**config.mk**
```make
export PLATFORM = ihp-sg13g2
export DESIGN_NAME = tick_bcd_counter
export DESIGN_NICKNAME = d
export VERILOG_FILES = /design/src/rtl/tick_bcd_counter.sv
export SDC_FILE = /design/constraint.sdc
export NUM_CORES = 1
export LEC_CHECK = 0
export BUFFER_PORTS_ARGS = -buffer_cell sg13g2_buf_2
export CAP_MARGIN = 10
export CORE_AREA = 18 18 81 84
export CTS_CLUSTER_SIZE = 7
export DETAILED_ROUTE_END_ITERATION = 10
export DIE_AREA = 0 0 99 102
export HOLD_SLACK_MARGIN = 0.08
export PLACE_DENSITY = 0.82
export SYNTH_ARGS = -nofsm -noshare
export SYNTH_HDL_FRONTEND = slang
export SYNTH_SLANG_ARGS = --single-unit
```
**constraint.sdc**
```tcl
create_clock -name clk -period 1.43 [get_ports clk]
set_input_delay 0.143 -clock clk [delete_from_list [all_inputs] [get_ports clk]]
set_output_delay 0.143 -clock clk [all_outputs]
set_load 0.05 [all_outputs]
```
**src/rtl/tick_bcd_counter.sv**
```systemverilog
// Start/stop/clear BCD counter that advances on each rising edge of a divided tick level.
// Optional lap capture register is enabled by defining TICK_BCD_COUNTER_LAP_EN.
module tick_bcd_counter #(
    parameter int DIGITS = 4
) (
    input  logic                  clk,
    input  logic                  rst,
    input  logic                  tick_in,
    input  logic                  start,
    input  logic                  stop,
    input  logic                  clear,
`ifdef TICK_BCD_COUNTER_LAP_EN
    input  logic                  lap,
    output logic [4*DIGITS-1:0]   lap_count,
`endif
    output logic [4*DIGITS-1:0]   count,
    output logic                  running,
    output logic                  wrap
);

    localparam int W = 4 * DIGITS;

    typedef enum logic [1:0] {
        ST_IDLE  = 2'd0,
        ST_RUN   = 2'd1,
        ST_PAUSE = 2'd2
    } state_e;

    state_e         state_q, state_d;
    logic [W-1:0]   count_q, count_d;
    logic           tick_prev_q;
    logic           running_q, running_d;
    logic           wrap_q, wrap_d;
    logic           tick_edge;
    logic           do_inc;
    logic [W-1:0]   count_inc;
    logic           inc_carry;

    assign tick_edge = tick_in & ~tick_prev_q;
    assign do_inc    = tick_edge && (state_q == ST_RUN) && !clear && !stop;

    // Ripple BCD increment; the carry out of the top digit means the count was all 9s.
    always_comb begin
        logic carry;
        carry     = 1'b1;
        count_inc = count_q;
        for (int i = 0; i < DIGITS; i++) begin
            if (carry) begin
                if (count_q[4*i +: 4] >= 4'd9) begin
                    count_inc[4*i +: 4] = 4'd0;
                end else begin
                    count_inc[4*i +: 4] = count_q[4*i +: 4] + 4'd1;
                    carry               = 1'b0;
                end
            end
        end
        inc_carry = carry;
    end

    // NOTE: every output of a combinational block gets a default first so no path leaves it unassigned and infers a latch.
    always_comb begin
        state_d = state_q;
        count_d = count_q;
        wrap_d  = 1'b0;

        if (clear) begin
            state_d = ST_IDLE;
            count_d = '0;
        end else begin
            if (do_inc) begin
                count_d = count_inc;
                wrap_d  = inc_carry;
            end
            if (stop) begin
                if (state_q == ST_RUN) state_d = ST_PAUSE;
            end else if (start) begin
                if (state_q != ST_RUN) state_d = ST_RUN;
            end
        end

        running_d = (state_d == ST_RUN);
    end

    // NOTE: sequential state uses non-blocking assignments so all flops update together at the edge.
    always_ff @(posedge clk or posedge rst) begin
        if (rst) begin
            state_q     <= ST_IDLE;
            count_q     <= '0;
            tick_prev_q <= 1'b1;
            running_q   <= 1'b0;
            wrap_q      <= 1'b0;
        end else begin
            state_q     <= state_d;
            count_q     <= count_d;
            tick_prev_q <= tick_in;
            running_q   <= running_d;
            wrap_q      <= wrap_d;
        end
    end

`ifdef TICK_BCD_COUNTER_LAP_EN
    logic [W-1:0] lap_q, lap_d;

    // Lap captures the count as it stood before this edge's increment.
    always_comb begin
        lap_d = lap_q;
        if (clear) begin
            lap_d = '0;
        end else if (lap && (state_q != ST_IDLE)) begin
            lap_d = count_q;
        end
    end

    always_ff @(posedge clk or posedge rst) begin
        if (rst) begin
            lap_q <= '0;
        end else begin
            lap_q <= lap_d;
        end
    end

    assign lap_count = lap_q;
`endif

    assign count   = count_q;
    assign running = running_q;
    assign wrap    = wrap_q;

endmodule

```
==> results of run 1 <==
[Yosys cell counts]
cell type / n
nand4_1: 5
buf_2: 1
a21oi_1: 12
inv_1: 12
o21ai_1: 14
and2_1: 2
nor3_1: 10
nand2_1: 14
nor4_1: 6
or4_1: 4
a21o_1: 1
or2_1: 3
or3_1: 2
nor2b_1: 1
buf_4: 3
buf_1: 2
nand3b_1: 3
nand2b_1: 8
a22oi_1: 2
dfrbpq_1: 21
nand3_1: 7
nor2_1: 7
[routing by layer]
metal / part of all wire, % / vias to the layer above
Metal2: 55 / 483
Metal4: 1.4 / 0
Metal5: 0 / -
Metal1: - / 574
Metal3: 43 / 19
[area by class of cell]
type	instances	share of cell area, %
clock buffers	5	1.91
clock inverters	3	0.687
inverters	12	2.75
multi-input cells	101	39.8
flip-flops and latches	21	43.3
repair buffers	31	11.6
[state kept, by name, summed over array words and instances, names as in the netlist]
| name | count |
|---|---|
| count | 16 |
| state_q | 2 |
| running | 1 |
| tick_prev_q | 1 |
| wrap | 1 |
[per-stage QoR]
step                      std cells  area, sq um  util, %  setup WS (ps)  hold slack (ps)
after global routing            173         2380     59.3           5.96             99.7
after floorplan                 140         2110        -            219              194
final                           173         2380     59.3           88.8              107
after CTS                       173         2380     59.3            102              105
after detailed placement        164         2300     57.3            145              291
after global placement          164         2300     57.3            166              272
[worst register-to-register path, stage delays in order, from the launching register on]
cell      delay [ps]
dfrbpq_1         210
nand2b_1          80
or4_1            290
or4_1            320
nand3b_1         130
a21oi_1           80
[path summary, 6_finish.rpt]
| path | start | to | slack [ps] | cells after the start |
|---|---|---|---|---|
| worst max register to register | state_q[0] | count[12] | 200 | 5 |
| worst max-delay path | tick_in | count[12] | 90 | 7 |
| max in group asynchronous | rst | count[11] | 880 | 3 |
| min in group asynchronous | rst | count[4] | 250 | 2 |
| worst min register to register | count[12] | count[12] | 360 | 2 |
| worst min-delay path | clear | count[12] | 110 | 2 |
[power by group through the flow]
stage	Clock (uW)	Combinational, uW	Sequential, uW
2_1_floorplan	0	23.4	823
3_3_place_gp	0	47.3	816
3_5_place_dp	0	48.1	817
4_1_cts	206	49.8	802
5_1_grt	227	55.0	801
6_report	201	49.7	802
[logic make-up after synthesis]
family / Yosys count
and+or+nand+nor: 72
buffers and inverters: 18
AOI/OAI and AO/OA: 29
DFF: 21
[repair_timing]
item,in CTS,in global routing
hold endpoints to repair,1,0
hold buffers,1,0
endpoints found under the setup margin,0,0
==> impl_results.md, run 1 <==
* Arrival time at the worst endpoint at 1420 ps
* Clock period minus worst slack at 1340 ps
* Mapped Avg Cell Area at 15.0 sq um
* Routing usage on Metal3 at 8.47%
* Post-Route Skew at 8.24 ps
* Die X at 99 um
* Fin crit share at 93.8%
* Setup bufs post-CTS at 0
* XOR/XNOR Fraction of Synth Area at 0%
* Pin count of the biggest net entering global routing at 9
* Headroom to the max-slew limit at 90.9%
* Routed len/inst at 21.5 um
* Multi-input logic area at 945 sq um
* WL Metal3 at 1.61 mm
* Synth-to-Final Area Change at 12.8%
* Unrepaired setup endpoints after global routing: no
* Hold Crit Class: input pin to flip-flop
* CP Max Fanout at 8
* Antenna viol nets, final at 0
* Internal power at 890 uW
* Die area at 0.0101 sq mm
* PortBufs at 23
* Final Slew Violations at 0
* 1st-pass router iterations at 4
* First-pass GRT wire length at 6.34 mm
* Area leader, netlist: dfrbpq_1
* Worst path top cell family by delay: simple AND/OR/NAND/NOR gates
* DR DRC count at 0
* Syn Nets at 146
* GRT Total Usage at 5.62%
* Clk pwr share at 19.1%
* First-iteration detailed-routing DRC count at 87
* Grt ovf at 0
* CP dominant cell by count: or4_1
* Metal2 usage at 14.6%
* Metal2 Wirelength at 2.06 mm
* Final setup fails at 0
* Element type at the critical path start: input pin
* LEAKAGE at 0.111 uW
* Commonest non-fill, non-tap cells in the layout: 28 x buf_2, 21 x dfrbpq_1, 15 x inv_1
* WP buf/inv at 2
* MaxCap Viol Count at 0
* Sequential share of the synthesized area at 48.8%
* Max-fanout violation count at 0
* Switching Fraction at 15.5%
* Number of global-route vias before repair at 1033
* Reg power frac at 76.2%
* Fmax at 0.746 GHz
* Post-CTS sizing at 0
* Initial Util at 52.5%
* Crit. End Element: flip-flop
* Switching pwr at 163 uW
* TritonCTS clock tree: built
* Worst VDD drop at 0.00252 V
* Detailed placer's ending HPWL at 2.87 mm
* Setup_tns at 0 ps
* Hold Vio Cnt, Final at 0
* Fill count at 227
* Htree depth at 2
* Post-synthesis mux area share at 0%
* Initial antenna violation count at 0
* PD cells at 443 mW/mm^2
* Clk Latency, worst-skew pair at 200 ps
* Slew at the pin closest to its max-slew limit at 229 ps
* Register area at 0.00103 sq mm
* Clk sinks at 21
* Area contributors post-synth: dfrbpq_1 49%, o21ai_1 6.0%, a21oi_1 5.2%
* Vias per cell at 6.22
* N_diodes at 0
* CP max-delay cell: dlygate4sd3_1
* Most common cell after layout, fill and taps aside: buf_2
* Reg clk slew, reported paths at 60 ps
* Final WL at 3.72 mm
* Synth Register Bits at 21
* Simple-gate share of the synthesized area at 32.0%
* Core region area at 0.00401 sq mm
* Root Buffer: buf_2
* FP Rows at 17
* CP max stage delay at 350 ps
* Yosys warns at 1
* Layout Nets at 178
* CP Class: input pin to flip-flop
* Cell Area, Synth at 0.00211 sq mm
* Synth Instances at 140
* Combinational fraction of design power at 4.7%
* Metal4 WL at 51 um
* DR vias at 1076
* GPL Wtd Cong at 0.493
* Most Crowded Layer GR: Metal2
* CTS max path bufs at 2
* Grt Metal4 use at 0%
* Well tap count at 0
* Top-area cell type share of the netlist area at 48.8%
* CTS buffer count at 5
* Cell Chain, Critical Path: dlygate4sd3_1, buf_2, nand2_1, or4_1, or4_1, nand3b_1, a21oi_1
* Critical Path RT at 1510 ps
* Status: finished clean
* Largest family of logic cells by synthesized area: simple AND/OR/NAND/NOR gates
* Final Power at 1050 uW
* Layout cell share with drive strength beyond 1 at 16.2%
* Die Y at 102 um
* Compound-gate portion of the synthesized area at 12.8%
* Io pins at 24
* Synth cell types at 22
(Power assumes the default switching activity.)
==> run 2, diff against run 1 <==
--- a/config.mk
+++ b/config.mk
@@ -7,12 +7,14 @@
 export LEC_CHECK = 0
 export BUFFER_PORTS_ARGS = -buffer_cell sg13g2_buf_2
 export CAP_MARGIN = 10
-export CORE_AREA = 18 18 81 84
+export CELL_PAD_IN_SITES_DETAIL_PLACEMENT = 1
+export CELL_PAD_IN_SITES_GLOBAL_PLACEMENT = 1
+export CORE_UTILIZATION = 43
 export CTS_CLUSTER_SIZE = 7
 export DETAILED_ROUTE_END_ITERATION = 10
-export DIE_AREA = 0 0 99 102
 export HOLD_SLACK_MARGIN = 0.08
-export PLACE_DENSITY = 0.82
+export MAX_ROUTING_LAYER = Metal4
+export PLACE_DENSITY = 0.84
 export SYNTH_ARGS = -nofsm -noshare
 export SYNTH_HDL_FRONTEND = slang
 export SYNTH_SLANG_ARGS = --single-unit
==> impl_results.md, run 2 (same netlist as run 1, synthesis figures left out) <==
* Headroom to the max-slew limit at 90.2%
* Final WL at 4.24 mm
* Final setup fails at 0
* CTS buffer count at 5
* R2R Setup Slk at 200 ps
* Fin crit share at 94.6%
* Grt ovf at 0
* First-pass GRT wire length at 6.90 mm
* Well tap count at 0
* Post-CTS sizing at 0
* Switching pwr at 172 uW
* Combinational fraction of design power at 4.5%
* Most common cell after layout, fill and taps aside: buf_2
* Setup_tns at 0 ps
* Layout Nets at 178
* Clk Latency, worst-skew pair at 190 ps
* Post-Route Skew at 7.00 ps
* Final Slew Violations at 0
* CP Class: input pin to flip-flop
* Vias per cell at 6.40
* Internal power at 954 uW
* Status: finished clean
* Die area at 0.0110 sq mm
* Hold Crit Class: input pin to flip-flop
* GPL Wtd Cong at 0.625
* PortBufs at 23
* Initial antenna violation count at 0
* Worst VDD drop at 0.00326 V
* Hold Vio Cnt, Final at 0
* Post-DP Area at 0.00230 sq mm
* Critical Path RT at 1490 ps
* Core region area at 0.00474 sq mm
* LEAKAGE at 0.138 uW
* Setup bufs post-CTS at 0
* 1st-pass router iterations at 4
* Reg clk slew, reported paths at 50 ps
* Clk sinks at 21
* Detailed placer's ending HPWL at 3.39 mm
* DR DRC count at 0
* Clk pwr share at 23.8%
* Die Y at 105 um
* Initial Util at 44.5%
* Io pins at 24
* # hold bufs at CTS at 1
* Element type at the critical path start: input pin
* Commonest non-fill, non-tap cells in the layout: 24 x buf_2, 21 x dfrbpq_1, 15 x inv_1
* FP Rows at 18
* Max-fanout violation count at 0
* GRT Total Usage at 7.99%
* Antenna viol nets, final at 0
* MaxCap Viol Count at 0
* Fmax at 0.739 GHz
* DR vias at 1107
* Switching Fraction at 15.3%
* Routed len/inst at 24.5 um
* PD cells at 468 mW/mm^2
* Layout cell share with drive strength beyond 1 at 16.8%
* CTS max path bufs at 2
* Arrival time at the worst endpoint at 1420 ps
* CP Max Fanout at 8
* Synth-to-Final Area Change at 14.2%
* Unrepaired setup endpoints after global routing: no
* Root Buffer: buf_4
* Htree depth at 2
* Pin count of the biggest net entering global routing at 9
* Slew at the pin closest to its max-slew limit at 247 ps
* First-iteration detailed-routing DRC count at 60
* N_diodes at 0
* Finished Layout Cells at 173
* Number of global-route vias before repair at 1095
* TritonCTS clock tree: built
* Design area at 0.00241 sq mm
* Clock period minus worst slack at 1350 ps
* Largest register FFs at 16
* Die X at 105 um
* Reg power frac at 71.7%
* Crit. End Element: flip-flop
* Post-Place Cells at 164
run 2: cell types whose count changed in the layout (fill, tap and decap cells not counted):
cell	previous run	this run
buf_4	0	5
buf_2	28	24
buf_1	7	6
run 2: worst paths after layout:
kind,startpoint,cells after the start,to
worst max-delay path,tick_in,8,count[5]
worst min-delay path,stop,3,state_q[1]
worst max register to register,state_q[0],6,count[5]
worst min register to register,count[12],2,count[12]
max in group asynchronous,rst,3,count[6]
min in group asynchronous,rst,2,running
run 2: cell type report:
| cell class | instances | area [sq um] |
|---|---|---|
| Fill cell | 341 | 2330 |
| Clock inverter | 3 | 16.3 |
| Inverter | 12 | 65.3 |
| Timing Repair Buffer | 31 | 278 |
| Clock buffer | 5 | 72.6 |
| Multi-Input combinational cell | 101 | 945 |
| Sequential cell | 21 | 1030 |
run 2: metal layers:
layer   vias up  track usage, %  wire (um)
Metal2      516            15.7       2380
Metal4        0               0         65
Metal1      579               -          -
Metal5        -               -          0
Metal3       12            8.22       1790
run 2: worst max-delay path: stages:
cell           delay [ps]
dlygate4sd3_1         340
buf_2                  90
nand2_1                50
or4_1                 250
buf_2                 150
or4_1                 200
a21o_1                110
a21oi_1                80
run 2: power groups by stage:
stage,Clock (uW),Combinational [uW],Sequential (uW)
after floorplan,0,23.4,823
after global placement,0,47.9,817
after detailed placement,0,49.8,817
after CTS,277,51.7,807
after global routing,305,55.6,806
final,268,50.9,807
run 2: stage by stage:
stage	worst slack (ps)	hold WS [ps]	utilization, %	total power, uW
2_1_floorplan	219	194	-	846
3_3_place_gp	203	271	48.6	864
3_5_place_dp	173	283	48.6	867
4_1_cts	90.7	174	50.8	1130
5_1_grt	31.2	175	50.8	1170
6_report	76.6	180	50.8	1130
==> run 3, diff against run 2 <==
--- a/config.mk
+++ b/config.mk
@@ -5,7 +5,7 @@
 export SDC_FILE = /design/constraint.sdc
 export NUM_CORES = 1
 export LEC_CHECK = 0
-export BUFFER_PORTS_ARGS = -buffer_cell sg13g2_buf_2
+export BUFFER_PORTS_ARGS = -buffer_cell sg13g2_buf_4
 export CAP_MARGIN = 10
 export CELL_PAD_IN_SITES_DETAIL_PLACEMENT = 1
 export CELL_PAD_IN_SITES_GLOBAL_PLACEMENT = 1
@@ -15,6 +15,7 @@
 export HOLD_SLACK_MARGIN = 0.08
 export MAX_ROUTING_LAYER = Metal4
 export PLACE_DENSITY = 0.84
+export SKIP_CTS_REPAIR_TIMING = 1
 export SYNTH_ARGS = -nofsm -noshare
 export SYNTH_HDL_FRONTEND = slang
 export SYNTH_SLANG_ARGS = --single-unit
==> impl_results.md, run 3 (same netlist as run 1, synthesis figures left out) <==
* Status: finished clean
* Largest register FFs at 16
* CTS max path bufs at 2
* CTS buffer count at 5
* Routed len/inst at 24.9 um
* Setup_tns at 0 ps
* Most common cell after layout, fill and taps aside: buf_4
* Final setup fails at 0
* 1st-pass router iterations at 4
* TritonCTS clock tree: built
* Worst VDD drop at 0.00511 V
* Setup WS pre-CTS at 134 ps
* FP Rows at 18
* Fin crit share at 89.0%
* Reg clk slew, reported paths at 40 ps
* Cell Chain, Critical Path: nand2b_1, or4_1, or4_1, nand3b_1, a21oi_1
* Fill count at 343
* CP Class: flip-flop to flip-flop
* Pin count of the biggest net entering global routing at 9
* Layout cell share with drive strength beyond 1 at 16.8%
* Worst path top cell family by delay: simple AND/OR/NAND/NOR gates
* MaxCap Viol Count at 0
* PD cells at 447 mW/mm^2
* Post-Route Skew at 2.87 ps
* Internal power at 959 uW
* Die Y at 105 um
* WL Metal3 at 1.74 mm
* Arrival time at the worst endpoint at 1330 ps
* CP max-delay cell: or4_1
* Final Slew Violations at 0
* Layout Nets at 178
* Design area at 0.00253 sq mm
* Min-delay src: stop
* DR vias at 1107
* Reg power frac at 71.3%
* Synth-to-Final Area Change at 20.2%
* R2R Setup Slk at 160 ps
* Detailed placer's ending HPWL at 3.38 mm
* Crit Reg-Reg Startpoint: state_q[0]
* Critical R2R Capture: count[12]
* Finished Layout Cells at 173
* CP Max Fanout at 8
* Vias per cell at 6.40
* Critical Path RT at 1490 ps
* Clk sinks at 21
* Commonest non-fill, non-tap cells in the layout: 28 x buf_4, 21 x dfrbpq_1, 15 x inv_1
* First-iteration detailed-routing DRC count at 94
* First-pass GRT wire length at 7.04 mm
* Number of global-route vias before repair at 1129
* Headroom to the max-slew limit at 91.0%
* GPL Wtd Cong at 0.625
* GRT Total Usage at 8.22%
* Slew at the pin closest to its max-slew limit at 226 ps
* WP buf/inv at 0
* Io pins at 24
* LEAKAGE at 0.131 uW
* Switching Fraction at 15.3%
* Initial Util at 44.5%
* Clk pwr share at 23.8%
* Combinational fraction of design power at 4.9%
* CP dominant cell by count: or4_1
* Core region area at 0.00474 sq mm
* Die area at 0.0110 sq mm
* Element type at the critical path start: flip-flop
* Clk Latency, worst-skew pair at 190 ps
* Hold Crit Class: input pin to flip-flop
* Post-DP Area at 0.00243 sq mm
* Post-Place Cells at 164
* Hold EP: state_q[1]
* CP max stage delay at 330 ps
* Hold Vio Cnt, Final at 0
* Fin worst setup slack at 157 ps
* PortBufs at 23
* Unrepaired setup endpoints after global routing: no
* DR DRC count at 0
* Die X at 105 um
* Hold Path Depth at 3
* Critical path depth at 5
* Reg2reg path depth at 5
* N_diodes at 0
* Htree depth at 2
* Well tap count at 0
* Final WL at 4.31 mm
* Root Buffer: buf_4
* Metal2 Wirelength at 2.51 mm
* Crit. End Element: flip-flop
* Switching pwr at 173 uW
* Initial antenna violation count at 0
* Metal4 WL at 52 um
* Antenna viol nets, final at 0
* Fmax at 0.786 GHz
* Max-fanout violation count at 0
* Grt ovf at 0
* Clock period minus worst slack at 1270 ps
[run 3: area by class of cell]
| type | instances | area, sq um | share of cell area, % |
|---|---|---|---|
| sequential | 21 | 1030 | 40.6 |
| multi-input combinational | 101 | 945 | 37.3 |
| timing repair buffer | 31 | 403 | 15.9 |
| clock buffer | 5 | 72.6 | 2.87 |
| inverter | 12 | 65.3 | 2.58 |
| clock inverter | 3 | 16.3 | 0.645 |
[run 3: worst register-to-register path, stage delays in order, from the launching register on]
cell and delay, ps:
dfrbpq_1 210, nand2b_1 80, or4_1 290, or4_1 330
nand3b_1 140, a21oi_1 100
[run 3: worst max path at each step]
stage	end	from	slack, ps
global route	count[12]	count[1]	90
detailed placement	count[12]	clear	130
finish	count[12]	state_q[0]	160
floorplan	count[12]	count[0]	220
CTS	count[12]	state_q[0]	150
global placement	count[12]	clear	210
[run 3: power by group through the flow]
| stage | Combinational, uW | Sequential, uW | Clock [uW] |
|---|---|---|---|
| finish | 55.7 | 807 | 269 |
| global route | 60.7 | 807 | 298 |
| CTS | 54.8 | 807 | 274 |
| detailed placement | 54.7 | 817 | 0 |
| global placement | 52.9 | 817 | 0 |
| floorplan | 23.4 | 823 | 0 |
[run 3: per-layer routing]
metal	track usage, %	vias to the layer above	part of all wire, %
Metal5	-	-	0
Metal4	0	0	1.2
Metal3	7.92	16	40
Metal2	16.8	516	58
Metal1	-	575	-
[run 3: through the flow]
stage / hold slack [ps] / utilization (%) / total power, uW
after CTS: 77.5 / 53.1 / 1140
after floorplan: 194 / - / 846
after global placement: 274 / 51.2 / 869
final: 169 / 53.4 / 1130
after detailed placement: 282 / 51.2 / 872
after global routing: 170 / 53.4 / 1170
